[src/rtl/ls_ctrl_pkg.sv]
// Shared CPU definitions: word/tag types, load/store opcodes and small opcode helpers
// used by the load/store controller and its consumers.
package ls_ctrl_pkg;

  typedef logic [31:0] word_t;
  typedef logic [4:0]  regtag_t;

  localparam regtag_t UNLOCKED = 5'd0;

  typedef enum logic [3:0] {
    LB  = 4'h0,
    LH  = 4'h1,
    LW  = 4'h2,
    LBU = 4'h4,
    LHU = 4'h5,
    SB  = 4'h8,
    SH  = 4'h9,
    SW  = 4'hA
  } sinst_t;

  typedef enum logic [2:0] {
    S_IDLE,
    S_ADDR,
    S_ACCESS,
    S_DRAIN,
    S_DONE
  } ls_state_t;

  function automatic logic is_store(input sinst_t op);
    return (op == SB) || (op == SH) || (op == SW);
  endfunction

  // Index of the final byte of the access (byte count minus one).
  function automatic logic [1:0] last_byte(input sinst_t op);
    case (op)
      LB, LBU, SB: last_byte = 2'd0;
      LH, LHU, SH: last_byte = 2'd1;
      default:     last_byte = 2'd3;
    endcase
  endfunction

  function automatic logic is_misaligned(input sinst_t op, input word_t addr);
    case (op)
      LH, LHU, SH: is_misaligned = addr[0];
      LW, SW:      is_misaligned = (addr[1:0] != 2'b00);
      default:     is_misaligned = 1'b0;
    endcase
  endfunction

endpackage

[src/rtl/ls_ctrl_extend.sv]
// Load result extension: sign/zero-extends the assembled little-endian bytes per opcode.
module ls_extend
  import ls_ctrl_pkg::*;
(
  input  sinst_t op,
  input  word_t  raw,
  output word_t  data
);

  always_comb begin
    data = '0;
    case (op)
      LB:      data = {{24{raw[7]}}, raw[7:0]};
      LH:      data = {{16{raw[15]}}, raw[15:0]};
      LW:      data = raw;
      LBU:     data = {24'b0, raw[7:0]};
      LHU:     data = {16'b0, raw[15:0]};
      default: data = '0;
    endcase
  end

endmodule

[src/rtl/ls_ctrl.sv]
// Load/store controller: serialises LB..SW onto a byte-wide memory port shared with fetch.
// Define LS_MISALIGN_CHECK_EN to trap misaligned halfword/word accesses via the misalign port.
module ls_ctrl
  import ls_ctrl_pkg::*;
(
  input  logic       clk,
  input  logic       rst,
  input  logic       rdy,
  input  logic       rs_busy,
  input  sinst_t     rs_op,
  input  word_t      rs_offset,
  input  word_t      rs_datax,
  input  word_t      rs_datay,
  input  regtag_t    rs_tagx,
  input  regtag_t    rs_tagy,
  input  regtag_t    rs_tagw,
  output logic       busy_ls,
  output logic       en_ls,
  output word_t      ls_data,
  output regtag_t    ls_tag,
  input  logic       if_req,
  input  word_t      if_addr,
  output logic       if_gnt,
  output word_t      mem_a,
  output logic [7:0] mem_dout,
  input  logic [7:0] mem_din,
  output logic       mem_wr
`ifdef LS_MISALIGN_CHECK_EN
  ,
  output logic       misalign
`endif
);

  ls_state_t  r_state;
  sinst_t     r_op;
  regtag_t    r_tagw;
  word_t      r_sdata;
  word_t      r_addr;
  word_t      r_raw;
  logic [1:0] r_k;
  logic [1:0] r_pend_k;
  logic       r_pend;
  logic       r_en_ls;
  word_t      r_ls_data;
  regtag_t    r_ls_tag;
`ifdef LS_MISALIGN_CHECK_EN
  logic       r_mis;
`endif

  logic       w_accept;
  logic       w_take;
  logic       w_store;
  logic [1:0] w_last;
  word_t      w_raw;
  word_t      w_ext;

  assign w_accept = rs_busy && (rs_tagx == UNLOCKED) &&
                    (!is_store(rs_op) || (rs_tagy == UNLOCKED));
  assign w_take   = rdy && (r_state == S_IDLE) && w_accept;
  assign w_store  = is_store(r_op);
  assign w_last   = last_byte(r_op);

  // A read issued last cycle lands on mem_din now; merge it so DRAIN can finish in one cycle.
  always_comb begin
    w_raw = r_raw;
    if (r_pend) w_raw[{r_pend_k, 3'b000} +: 8] = mem_din;
  end

  ls_extend u_extend (
    .op   (r_op),
    .raw  (w_raw),
    .data (w_ext)
  );

  always_ff @(posedge clk) begin
    if (w_take) begin
      r_op    <= rs_op;
      r_tagw  <= rs_tagw;
      r_sdata <= rs_datay;
      r_addr  <= rs_datax + rs_offset;
    end
    if (rdy && (r_state == S_ACCESS)) r_pend_k <= r_k;
    r_raw <= w_raw;
  end

  always_ff @(posedge clk or negedge rst) begin
    if (!rst) begin
      r_state   <= S_IDLE;
      r_k       <= '0;
      r_pend    <= 1'b0;
      r_en_ls   <= 1'b0;
      r_ls_data <= '0;
      r_ls_tag  <= UNLOCKED;
`ifdef LS_MISALIGN_CHECK_EN
      r_mis     <= 1'b0;
`endif
    end else begin
      // An in-flight read always completes, even while frozen.
      r_pend <= 1'b0;
      if (rdy) begin
        case (r_state)
          S_IDLE: begin
            if (w_accept) r_state <= S_ADDR;
          end
          S_ADDR: begin
            r_k     <= '0;
            r_state <= S_ACCESS;
`ifdef LS_MISALIGN_CHECK_EN
            if (is_misaligned(r_op, r_addr)) begin
              r_state   <= S_DONE;
              r_en_ls   <= 1'b1;
              r_ls_data <= '0;
              r_ls_tag  <= r_tagw;
              r_mis     <= 1'b1;
            end
`endif
          end
          S_ACCESS: begin
            r_pend <= !w_store;
            if (r_k == w_last) begin
              if (w_store) begin
                r_state   <= S_DONE;
                r_en_ls   <= 1'b1;
                r_ls_data <= '0;
                r_ls_tag  <= r_tagw;
              end else begin
                r_state <= S_DRAIN;
              end
            end else begin
              r_k <= r_k + 2'd1;
            end
          end
          S_DRAIN: begin
            r_state   <= S_DONE;
            r_en_ls   <= 1'b1;
            r_ls_data <= w_ext;
            r_ls_tag  <= r_tagw;
          end
          S_DONE: begin
            r_state <= S_IDLE;
            r_en_ls <= 1'b0;
`ifdef LS_MISALIGN_CHECK_EN
            r_mis   <= 1'b0;
`endif
          end
          default: r_state <= S_IDLE;
        endcase
      end
    end
  end

  assign busy_ls = (r_state != S_IDLE);
  assign en_ls   = r_en_ls && rdy;
  assign ls_data = r_ls_data;
  assign ls_tag  = r_ls_tag;
`ifdef LS_MISALIGN_CHECK_EN
  assign misalign = r_mis && en_ls;
`endif

  // Fetch may borrow the port only while the unit has not started touching memory.
  always_comb begin
    if_gnt   = 1'b0;
    mem_a    = '0;
    mem_dout = '0;
    mem_wr   = 1'b0;
    if (rst && rdy) begin
      if (((r_state == S_IDLE) || (r_state == S_ADDR)) && if_req) begin
        if_gnt = 1'b1;
        mem_a  = if_addr;
      end else if (r_state == S_ACCESS) begin
        mem_a = r_addr + {30'b0, r_k};
        if (w_store) begin
          mem_wr   = 1'b1;
          mem_dout = r_sdata[{r_k, 3'b000} +: 8];
        end
      end
    end
  end

endmodule

[config.mk]
export PLATFORM = asap7
export DESIGN_NAME = ls_ctrl
export DESIGN_NICKNAME = d
export VERILOG_FILES = /design/src/rtl/ls_ctrl_pkg.sv /design/src/rtl/ls_ctrl_extend.sv /design/src/rtl/ls_ctrl.sv
export SDC_FILE = /design/constraint.sdc
export NUM_CORES = 1
export LEC_CHECK = 0
export BUFFER_PORTS_ARGS = -buffer_cell BUFx4_ASAP7_75t_R
export CAP_MARGIN = 20
export CELL_PAD_IN_SITES_DETAIL_PLACEMENT = 1
export CELL_PAD_IN_SITES_GLOBAL_PLACEMENT = 1
export CORE_ASPECT_RATIO = 0.75
export CORE_UTILIZATION = 35
export CORNER = WC
export DETAILED_ROUTE_END_ITERATION = 10
export PLACE_DENSITY = 0.67
export SLEW_MARGIN = 0
export SYNTH_ARGS = -nofsm -noshare
export SYNTH_HDL_FRONTEND = slang
export SYNTH_HIERARCHICAL = 1
export SYNTH_MINIMUM_KEEP_SIZE = 0
export SYNTH_SLANG_ARGS = --single-unit
[constraint.sdc]
# times in ps, capacitances in fF
create_clock -name clk -period 1634 [get_ports clk]
set_clock_uncertainty 10 [all_clocks]
set_input_delay 408.5 -clock clk [delete_from_list [all_inputs] [get_ports clk]]
set_output_delay 408.5 -clock clk [all_outputs]
set_load 1 [all_outputs]
==> impl_metrics.toml, run 1 <==
[global_routing]
grt_max_degree = 73
use_m4_pct = 3.70
grt_pass1_wl_mm = 5.94
grt.overflow.total = 0
track_usage_pct = 9.61
grt_pass1_vias = 10575
gr-max-usage-layer = "M2"
grt_use_m2_pct = 24.0
grtUsagem3_pct = 16.2

[final_layout]
drive_gt1_share_pct = 47.6
areaGrowthSynthToFinish_pct = 22.5
antenna_cells = 0
finalNonFillerCells = 1490
design_area_sq_um = 176
final_cell_mix = "BUFx4, NAND2x1, DFFHQNx1, AND2x2, AO21x1"
final_common_cell = "BUFx4"
finish.utilization_pct = 43.6
fin_nets = 1511

[synthesis]
yosysSeqAreaShare_pct = 33.3
syn_avg_cell_area_sq_um = 0.128
synth_flop_cell = "DFFHQNx1"
synth_top_area_share_pct = 21.7
syn_area_sq_um = 144
synth_seq_cells = 151
synthTopCellsByArea = "DFFHQNx1, DFFASRHQNx1, NAND2x1"
synth_cell_types = 41
postSynthCellCount = 1119
ys_async_sr_fraction_pct = 29.1
yosysTopAreaCell = "DFFHQNx1"
yosys_warnings = 33

[die]
die_y_um = 19.5
start_util_pct = 35.6
fp.dieArea_sq_um = 496
die_x_um = 25.4
coreArea_sq_um = 403
num_rows = 64
ios = 241

[run]
cap_violations = 0

[placed_design]
dp_slack_ps = 339
hpwlAfterDp_mm = 3.16
place.gp.congestion = 0.593
dpl-instance-area_sq_um = 168
place_inst = 1458
io_buffers = 240

[critical_path]
cp_data_required_time_ps = 1216
r2r-start = "r_k[0]"
critPathLaunch = "r_k[1]"
startpoint_type = "flip-flop"
slowest_stage = "DFFASRHQNx1"
crit_path_end_kind = "output pin"
cpPeakStageDelay_ps = 159
critPathMaxFanout = 14
cp.arrival_ps = 999
path_cells = "INVx1 > FAx1 > OR5x1 > OR4x1 > OR3x1 > OR3x1 > OR2x2 > OR3x1 > AO32x1 > BUFx4"
crit_path_frequent_cell = "OR3x1"
r2r_cells = 7
worstSetupPathType = "reg2out"

[timing]
finalHoldViolCount = 0
max_freq_ghz = 0.706
tightest_slew_ps = 256
period_share_pct = 86.7
hold_slack_ps = 79.5
setup_slack_ps = 217
slew_violations = 0
post-route-min-period_ps = 1417
max-slew-margin-rel_pct = 20.0
setup_viol = 0
finalSetupTns_ps = 0
grt_setup_unrepaired = "no"

[clocking]
clock_latency_ps = 113
postCtsResizedCells = 0
cts_buffers = 17
cts_setup_buffers = 0
cts_root_buf = "BUFx8"
clk_pin_slew_worst_paths_ps = 19
postCtsHoldBufs = 0
cts_tree = "done"
clkSinkCount = 151
cts.path.max_buffers = 2
htreeDepth = 4

[route]
wire_per_inst_um = 2.66
first_iter_violations = 186
ant_nets = 0
dr.pass1.iters = 4
vias_per_cell = 7.55
num_vias = 11254
wirelength_mm = 3.96
drc_errors = 0

[hold_path]
hp-start = "r_pend_k[0]"
min_delay_path_depth = 1
min_path_type = "reg2reg"

[power_and_ir_drop]
leakagePower_nw = 2200
p_total_uw = 450
ir_drop_mv = 0.910
p_per_area_mw_per_mm2 = 2560

[status]
status = "finished, final reports clean"
-- kinds of logic after synthesis --
group                    share of synthesized area (%)
other                                           0.0305
flip-flops                                        33.3
XOR/XNOR                                          6.59
buffers and inverters                             6.79
AND/OR/NAND/NOR                                   23.3
AO/OA/AOI/OAI                                     27.3
adder cells (fa/ha/maj)                           2.57
-- critical path, delay by kind of cell, from the launching register on --
kind                     cells  cell delay [ps]
flip-flops                   1              159
AND/OR/NAND/NOR              6              433
buffers and inverters        2              149
AO/OA/AOI/OAI                1               45
adder cells (fa/ha/maj)      1               95
-- worst paths after layout --
kind,to,slack [ps]
min reg2reg,r_pend_k[0],79
max in group asynchronous,ls_data[19],1233
max reg2reg,ls_data[17],910
max,mem_a[31],217
min,r_pend_k[0],79
min in group asynchronous,ls_data[1],317
-- flip-flops by register name (all words and copies together) (netlist names) --
| name | count |
|---|---|
| ls_data | 32 |
| ls_tag | 5 |
| r_addr | 32 |
| r_en_ls | 1 |
| r_k | 2 |
| r_op | 4 |
| r_pend | 1 |
| r_pend_k | 2 |
| r_raw | 32 |
| r_sdata | 32 |
| r_state | 3 |
| r_tagw | 5 |
-- cells in the mapped netlist, types with 3 or more instances --
| cell | instances |
|---|---|
| AO211x2 | 5 |
| AO22x1 | 42 |
| AND3x1 | 28 |
| AO31x2 | 3 |
| DFFHQNx1 | 107 |
| BUFx3 | 3 |
| NAND2x1 | 119 |
| MAJx2 | 25 |
| OR3x1 | 28 |
| NOR3x1 | 4 |
| BUFx2 | 76 |
| XOR2x2 | 46 |
| AO21x1 | 92 |
| OR4x1 | 7 |
| INVx1 | 87 |
| OA211x2 | 31 |
| AO21x2 | 10 |
| AO32x1 | 25 |
| AOI21x1 | 8 |
| OA21x2 | 91 |
| AND2x2 | 106 |
| DFFASRHQNx1 | 44 |
| XNOR2x2 | 13 |
| OR2x2 | 30 |
| OA31x2 | 5 |
| AND4x1 | 22 |
| NOR2x1 | 13 |
| AOI211x1 | 4 |
| OR5x1 | 8 |
| AOI221x1 | 6 |
| AO221x1 | 9 |
| OAI21x1 | 11 |
-- layout make-up --
cell class	count	area (sq um)
fill	2500	227
sequential	151	47.9
tap	128	3.73
timing repair buffer	248	25.1
inverter	87	3.81
multi-input combinational	800	85.9
clock buffer	20	5.93
clock inverter	12	1.56
tie	44	1.92
-- metal layers --
layer	wire, um	vias up
M2	1740	6161
M1	-	4300
M6	0	0
M7	0	-
M5	219	0
M3	1630	601
M4	375	192
-- power breakdown --
part | leakage (nW) | total (mW) | switching [mW] | internal (mW)
Clock | 148 | 0.105 | 0.0409 | 0.0642
Combinational | 1630 | 0.192 | 0.0816 | 0.109
Sequential | 428 | 0.153 | 0.0186 | 0.134
(Power assumes the default switching activity.)
==> inputs of run 2 (changes only) <==
Settings changed: CELL_PAD_IN_SITES_DETAIL_PLACEMENT 1 to default, CELL_PAD_IN_SITES_GLOBAL_PLACEMENT 1 to default, PLACE_DENSITY 0.67 to 0.55.
==> run 2 against run 1 <==
Compared with the run above: cell area hardly changed; critical endpoint unchanged; critical path type unchanged; wire length is 3.4% lower; hold slack better by 0.24 ps.
==> impl_metrics.toml, run 2 (same netlist as run 1, synthesis figures left out) <==
[final_layout]
antenna_cells = 0
areaGrowthSynthToFinish_pct = 22.5
seqCellArea_sq_um = 47.9
finalNonFillerCells = 1490
multiInputGateArea_sq_um = 85.9
finish.utilization_pct = 43.6
design_area_sq_um = 176
nFillCells = 2005
drive_gt1_share_pct = 47.6
final_common_cell = "BUFx4"
fin_nets = 1511
final_cell_mix = "BUFx4, NAND2x1, DFFHQNx1, AND2x2, AO21x1"

[critical_path]
worstSetupPathType = "reg2out"
crit_path_end_kind = "output pin"
critPathLaunch = "r_k[1]"
cp_data_required_time_ps = 1216
startpoint_type = "flip-flop"
cp.arrival_ps = 989
r2r-start = "r_k[0]"
critPathMaxFanout = 14

[power_and_ir_drop]
leakagePower_nw = 2210
power_frac_seq_pct = 33.7
p_clk_share_pct = 24.0
combPwrFrac_pct = 42.3
p_per_area_mw_per_mm2 = 2570
power.switching_uw = 137
swShare_pct = 30.4
p_total_uw = 452
internal-power_uw = 312
ir_drop_mv = 1.03

[route]
wire_per_inst_um = 2.57
wirelength_mm = 3.82
vias_per_cell = 7.58
num_vias = 11293
first_iter_violations = 223
ant_nets = 0
dr.pass1.iters = 5
drc_errors = 0

[timing]
post-route-min-period_ps = 1408
setup_viol = 0
max_freq_ghz = 0.710
slew_violations = 0
tightest_slew_ps = 257
grt_setup_unrepaired = "no"
finalHoldViolCount = 0
max-slew-margin-rel_pct = 19.8
period_share_pct = 86.2
finalSetupTns_ps = 0

[clocking]
cts_root_buf = "BUFx8"
htreeDepth = 4
postCtsHoldBufs = 0
cts_setup_buffers = 0
cts.path.max_buffers = 2
clock_latency_ps = 115
cts_buffers = 17
clkSinkCount = 151
clk_pin_slew_worst_paths_ps = 19
cts_tree = "done"
postCtsResizedCells = 0

[die]
num_rows = 64
fp.dieArea_sq_um = 496
die_y_um = 19.5
die_x_um = 25.4
start_util_pct = 35.6
coreArea_sq_um = 403
ios = 241

[global_routing]
grt_max_degree = 82
grt_pass1_wl_mm = 5.62
track_usage_pct = 9.15
grt_pass1_vias = 9999
grt.overflow.total = 0

[hold_path]
hp-start = "r_pend_k[0]"
min_path_type = "reg2reg"

[placed_design]
dpl-instance-area_sq_um = 168
io_buffers = 240
hpwlAfterDp_mm = 3.01
place_inst = 1458
place.gp.congestion = 0.605

[status]
status = "finished, final reports clean"

[run]
cap_violations = 0
==> run 2: critical path, stage by stage, from the launching register on <==
cell         delay (ps)
DFFASRHQNx1         157
INVx1               109
FAx1                 93
OR5x1               110
OR4x1                93
OR3x1                71
OR3x1                59
OR2x2                48
OR3x1                45
AO32x1               44
BUFx4                41
==> run 2: metal layers <==
layer | global-route usage, % | wire [um] | vias to the layer above
M7 | 0 | 0 | -
M6 | 0 | 0 | 0
M5 | 3.84 | 238 | 2
M4 | 2.90 | 328 | 194
M3 | 15.0 | 1530 | 661
M2 | 23.6 | 1720 | 6135
M1 | - | - | 4301
==> run 2: path summary, 6_finish.rpt <==
check,to,slack [ps],depth (start not counted)
worst min-delay path,r_pend_k[0],80,1
worst min register to register,r_pend_k[0],80,1
max in group asynchronous,ls_data[18],1227,1
min in group asynchronous,ls_data[6],317,1
worst max-delay path,mem_a[31],226,10
worst max register to register,ls_data[27],919,7
==> run 2: cell type report <==
cell class | instances | area share [%]
tie cells | 44 | 1.09
clock inverters | 9 | 0.547
multi-input cells | 800 | 48.8
well taps | 128 | 2.12
repair buffers | 248 | 14.3
flip-flops and latches | 151 | 27.2
clock buffers | 23 | 3.75
inverters | 87 | 2.16
==> run 2: power groups by stage <==
stage                     clock network (mW)  logic, mW  registers, mW
after CTS                              0.110      0.192          0.152
after global routing                   0.113      0.200          0.154
after detailed placement                   0      0.191          0.155
after global placement                     0      0.191          0.155
after floorplan                            0      0.148          0.150
final                                  0.109      0.191          0.152
==> run 2: stage by stage <==
step / setup slack, ps / hold WS, ps
floorplan: 519 / 73.8
global placement: 345 / 79.2
detailed placement: 333 / 80.5
CTS: 211 / 80.8
global route: 175 / 84.2
finish: 226 / 79.7
==> inputs of run 3 (changes only) <==
Settings changed: CORE_UTILIZATION 35 to 50, PLACE_DENSITY 0.55 to 0.73.
==> run 3 against run 2 <==
Compared with the run above: first-iteration DRC count grew 35%; die area shrank 28%; via count decreased by 0.72%; sequential share of layout area is 0.38 points higher; critical path type unchanged.
==> impl_metrics.toml, run 3 (same netlist as run 1, synthesis figures left out) <==
[power_and_ir_drop]
p_per_area_mw_per_mm2 = 2450
leakagePower_nw = 2170
swShare_pct = 31.5
internal-power_uw = 290
power.switching_uw = 134
ir_drop_mv = 1.22
p_clk_share_pct = 19.5
p_total_uw = 426
power_frac_seq_pct = 35.5
combPwrFrac_pct = 45.0

[final_layout]
final_common_cell = "BUFx4"
nFillCells = 1496
finish.utilization_pct = 61.1
areaGrowthSynthToFinish_pct = 20.8
final_cell_mix = "BUFx4, NAND2x1, DFFHQNx1, AND2x2, AO21x1"
fin_nets = 1512
drive_gt1_share_pct = 47.6
finalNonFillerCells = 1471
antenna_cells = 0

[route]
first_iter_violations = 302
vias_per_cell = 7.62
wire_per_inst_um = 2.38
dr.pass1.iters = 4
ant_nets = 0
num_vias = 11212
drc_errors = 0
wirelength_mm = 3.50

[die]
die_y_um = 16.7
start_util_pct = 50.5
ios = 241
fp.dieArea_sq_um = 360
coreArea_sq_um = 284
die_x_um = 21.6
num_rows = 54

[global_routing]
gr-max-usage-layer = "M2"
track_usage_pct = 11.6
grt_pass1_vias = 9980
grtUsagem3_pct = 19.3
grt_pass1_wl_mm = 5.30
grt_max_degree = 58
grt.overflow.total = 0
use_m4_pct = 4.97
grt_use_m2_pct = 30.2

[critical_path]
worstSetupPathType = "reg2out"
r2r_cells = 8
cp_top_family = "simple AND/OR/NAND/NOR gates"
startpoint_type = "flip-flop"
path_cells = "INVx1 > FAx1 > OR5x1 > OR4x1 > OR3x1 > OR3x1 > OR2x2 > OR3x1 > AO32x1 > BUFx4"
cp.depth = 10
critPathMaxFanout = 14
path_buf_inv = 2
cpPeakStageDelay_ps = 157
slowest_stage = "DFFASRHQNx1"
cp.arrival_ps = 996
crit_path_frequent_cell = "OR3x1"
crit_path_end_kind = "output pin"
cp_data_required_time_ps = 1216

[clocking]
cts.path.max_buffers = 2
cts_buffers = 17
clock_latency_ps = 126
cts_setup_buffers = 0
postCtsResizedCells = 0
cts_tree = "done"
clkSinkCount = 151
htreeDepth = 4
clk_pin_slew_worst_paths_ps = 25
cts_root_buf = "BUFx4"
postCtsHoldBufs = 0

[timing]
grt_setup_unrepaired = "no"
post-route-min-period_ps = 1414
max_freq_ghz = 0.707
period_share_pct = 86.6
tightest_slew_ps = 287
slew_violations = 0
finalSetupTns_ps = 0
finalHoldViolCount = 0
setup_viol = 0
max-slew-margin-rel_pct = 10.2

[placed_design]
io_buffers = 240
hpwlAfterDp_mm = 2.81
place.gp.congestion = 0.609
place_inst = 1439

[status]
status = "finished, final reports clean"

[hold_path]
min_path_type = "reg2reg"
min_delay_path_depth = 1

[run]
cap_violations = 0
run 3: cell count changes in the layout (fill, tap and decap cells not counted), moves of 2 or more:
cell     change
INVx6        +3
BUFx4f       -2
BUFx16f     -16
BUFx3        +3
BUFx2        -2
BUFx10      +16
run 3: worst reg2reg max path, delay by kind of cell (launching register included):
kind	cells	stage delay, ps
AND/OR/NAND/NOR	3	164
XOR/XNOR	1	84
flip-flops	1	92
AO/OA/AOI/OAI	2	168
buffers and inverters	2	198
run 3: power by group through the flow:
stage / clock network, mW / registers, mW / logic, mW
floorplan: 0 / 0.150 / 0.148
CTS: 0.0840 / 0.151 / 0.192
detailed placement: 0 / 0.154 / 0.191
global placement: 0 / 0.153 / 0.190
global route: 0.0869 / 0.153 / 0.200
finish: 0.0831 / 0.151 / 0.192
run 3: through the flow:
stage / hold WS [ps] / cell area (sq um) / setup slack (ps)
2_1_floorplan: 73.8 / 145 / 519
3_3_place_gp: 78.6 / 168 / 351
3_5_place_dp: 78.4 / 168 / 345
4_1_cts: 78.9 / 174 / 216
5_1_grt: 82.7 / 174 / 172
6_report: 77.9 / 174 / 220
run 3: area by class of cell:
cell class | count | area, sq um | share of cell area (%)
multi-input combinational | 800 | 85.9 | 49.5
sequential | 151 | 47.9 | 27.6
timing repair buffer | 249 | 25.2 | 14.5
clock buffer | 20 | 4.34 | 2.50
inverter | 87 | 3.81 | 2.19
tap | 108 | 3.15 | 1.81
tie | 44 | 1.92 | 1.11
clock inverter | 12 | 1.31 | 0.756
run 3: path summary, 6_finish.rpt:
kind                              from           to  slack, ps
min in group asynchronous          rst   ls_data[6]        302
max in group asynchronous          rst       r_k[0]       1249
setup reg to reg                r_k[0]  ls_data[30]        885
hold reg to reg            r_pend_k[0]  r_pend_k[0]         78
hold / removal             r_pend_k[0]  r_pend_k[0]         78
setup / recovery                r_k[1]    mem_a[31]        220
run 3: routing by layer:
metal	routed length (um)	up-vias	part of all wire (%)
M3	1430	810	41
M6	0	0	0
M7	0	-	0
M5	153	0	4.4
M2	1420	5929	41
M4	491	171	14
M1	-	4302	-
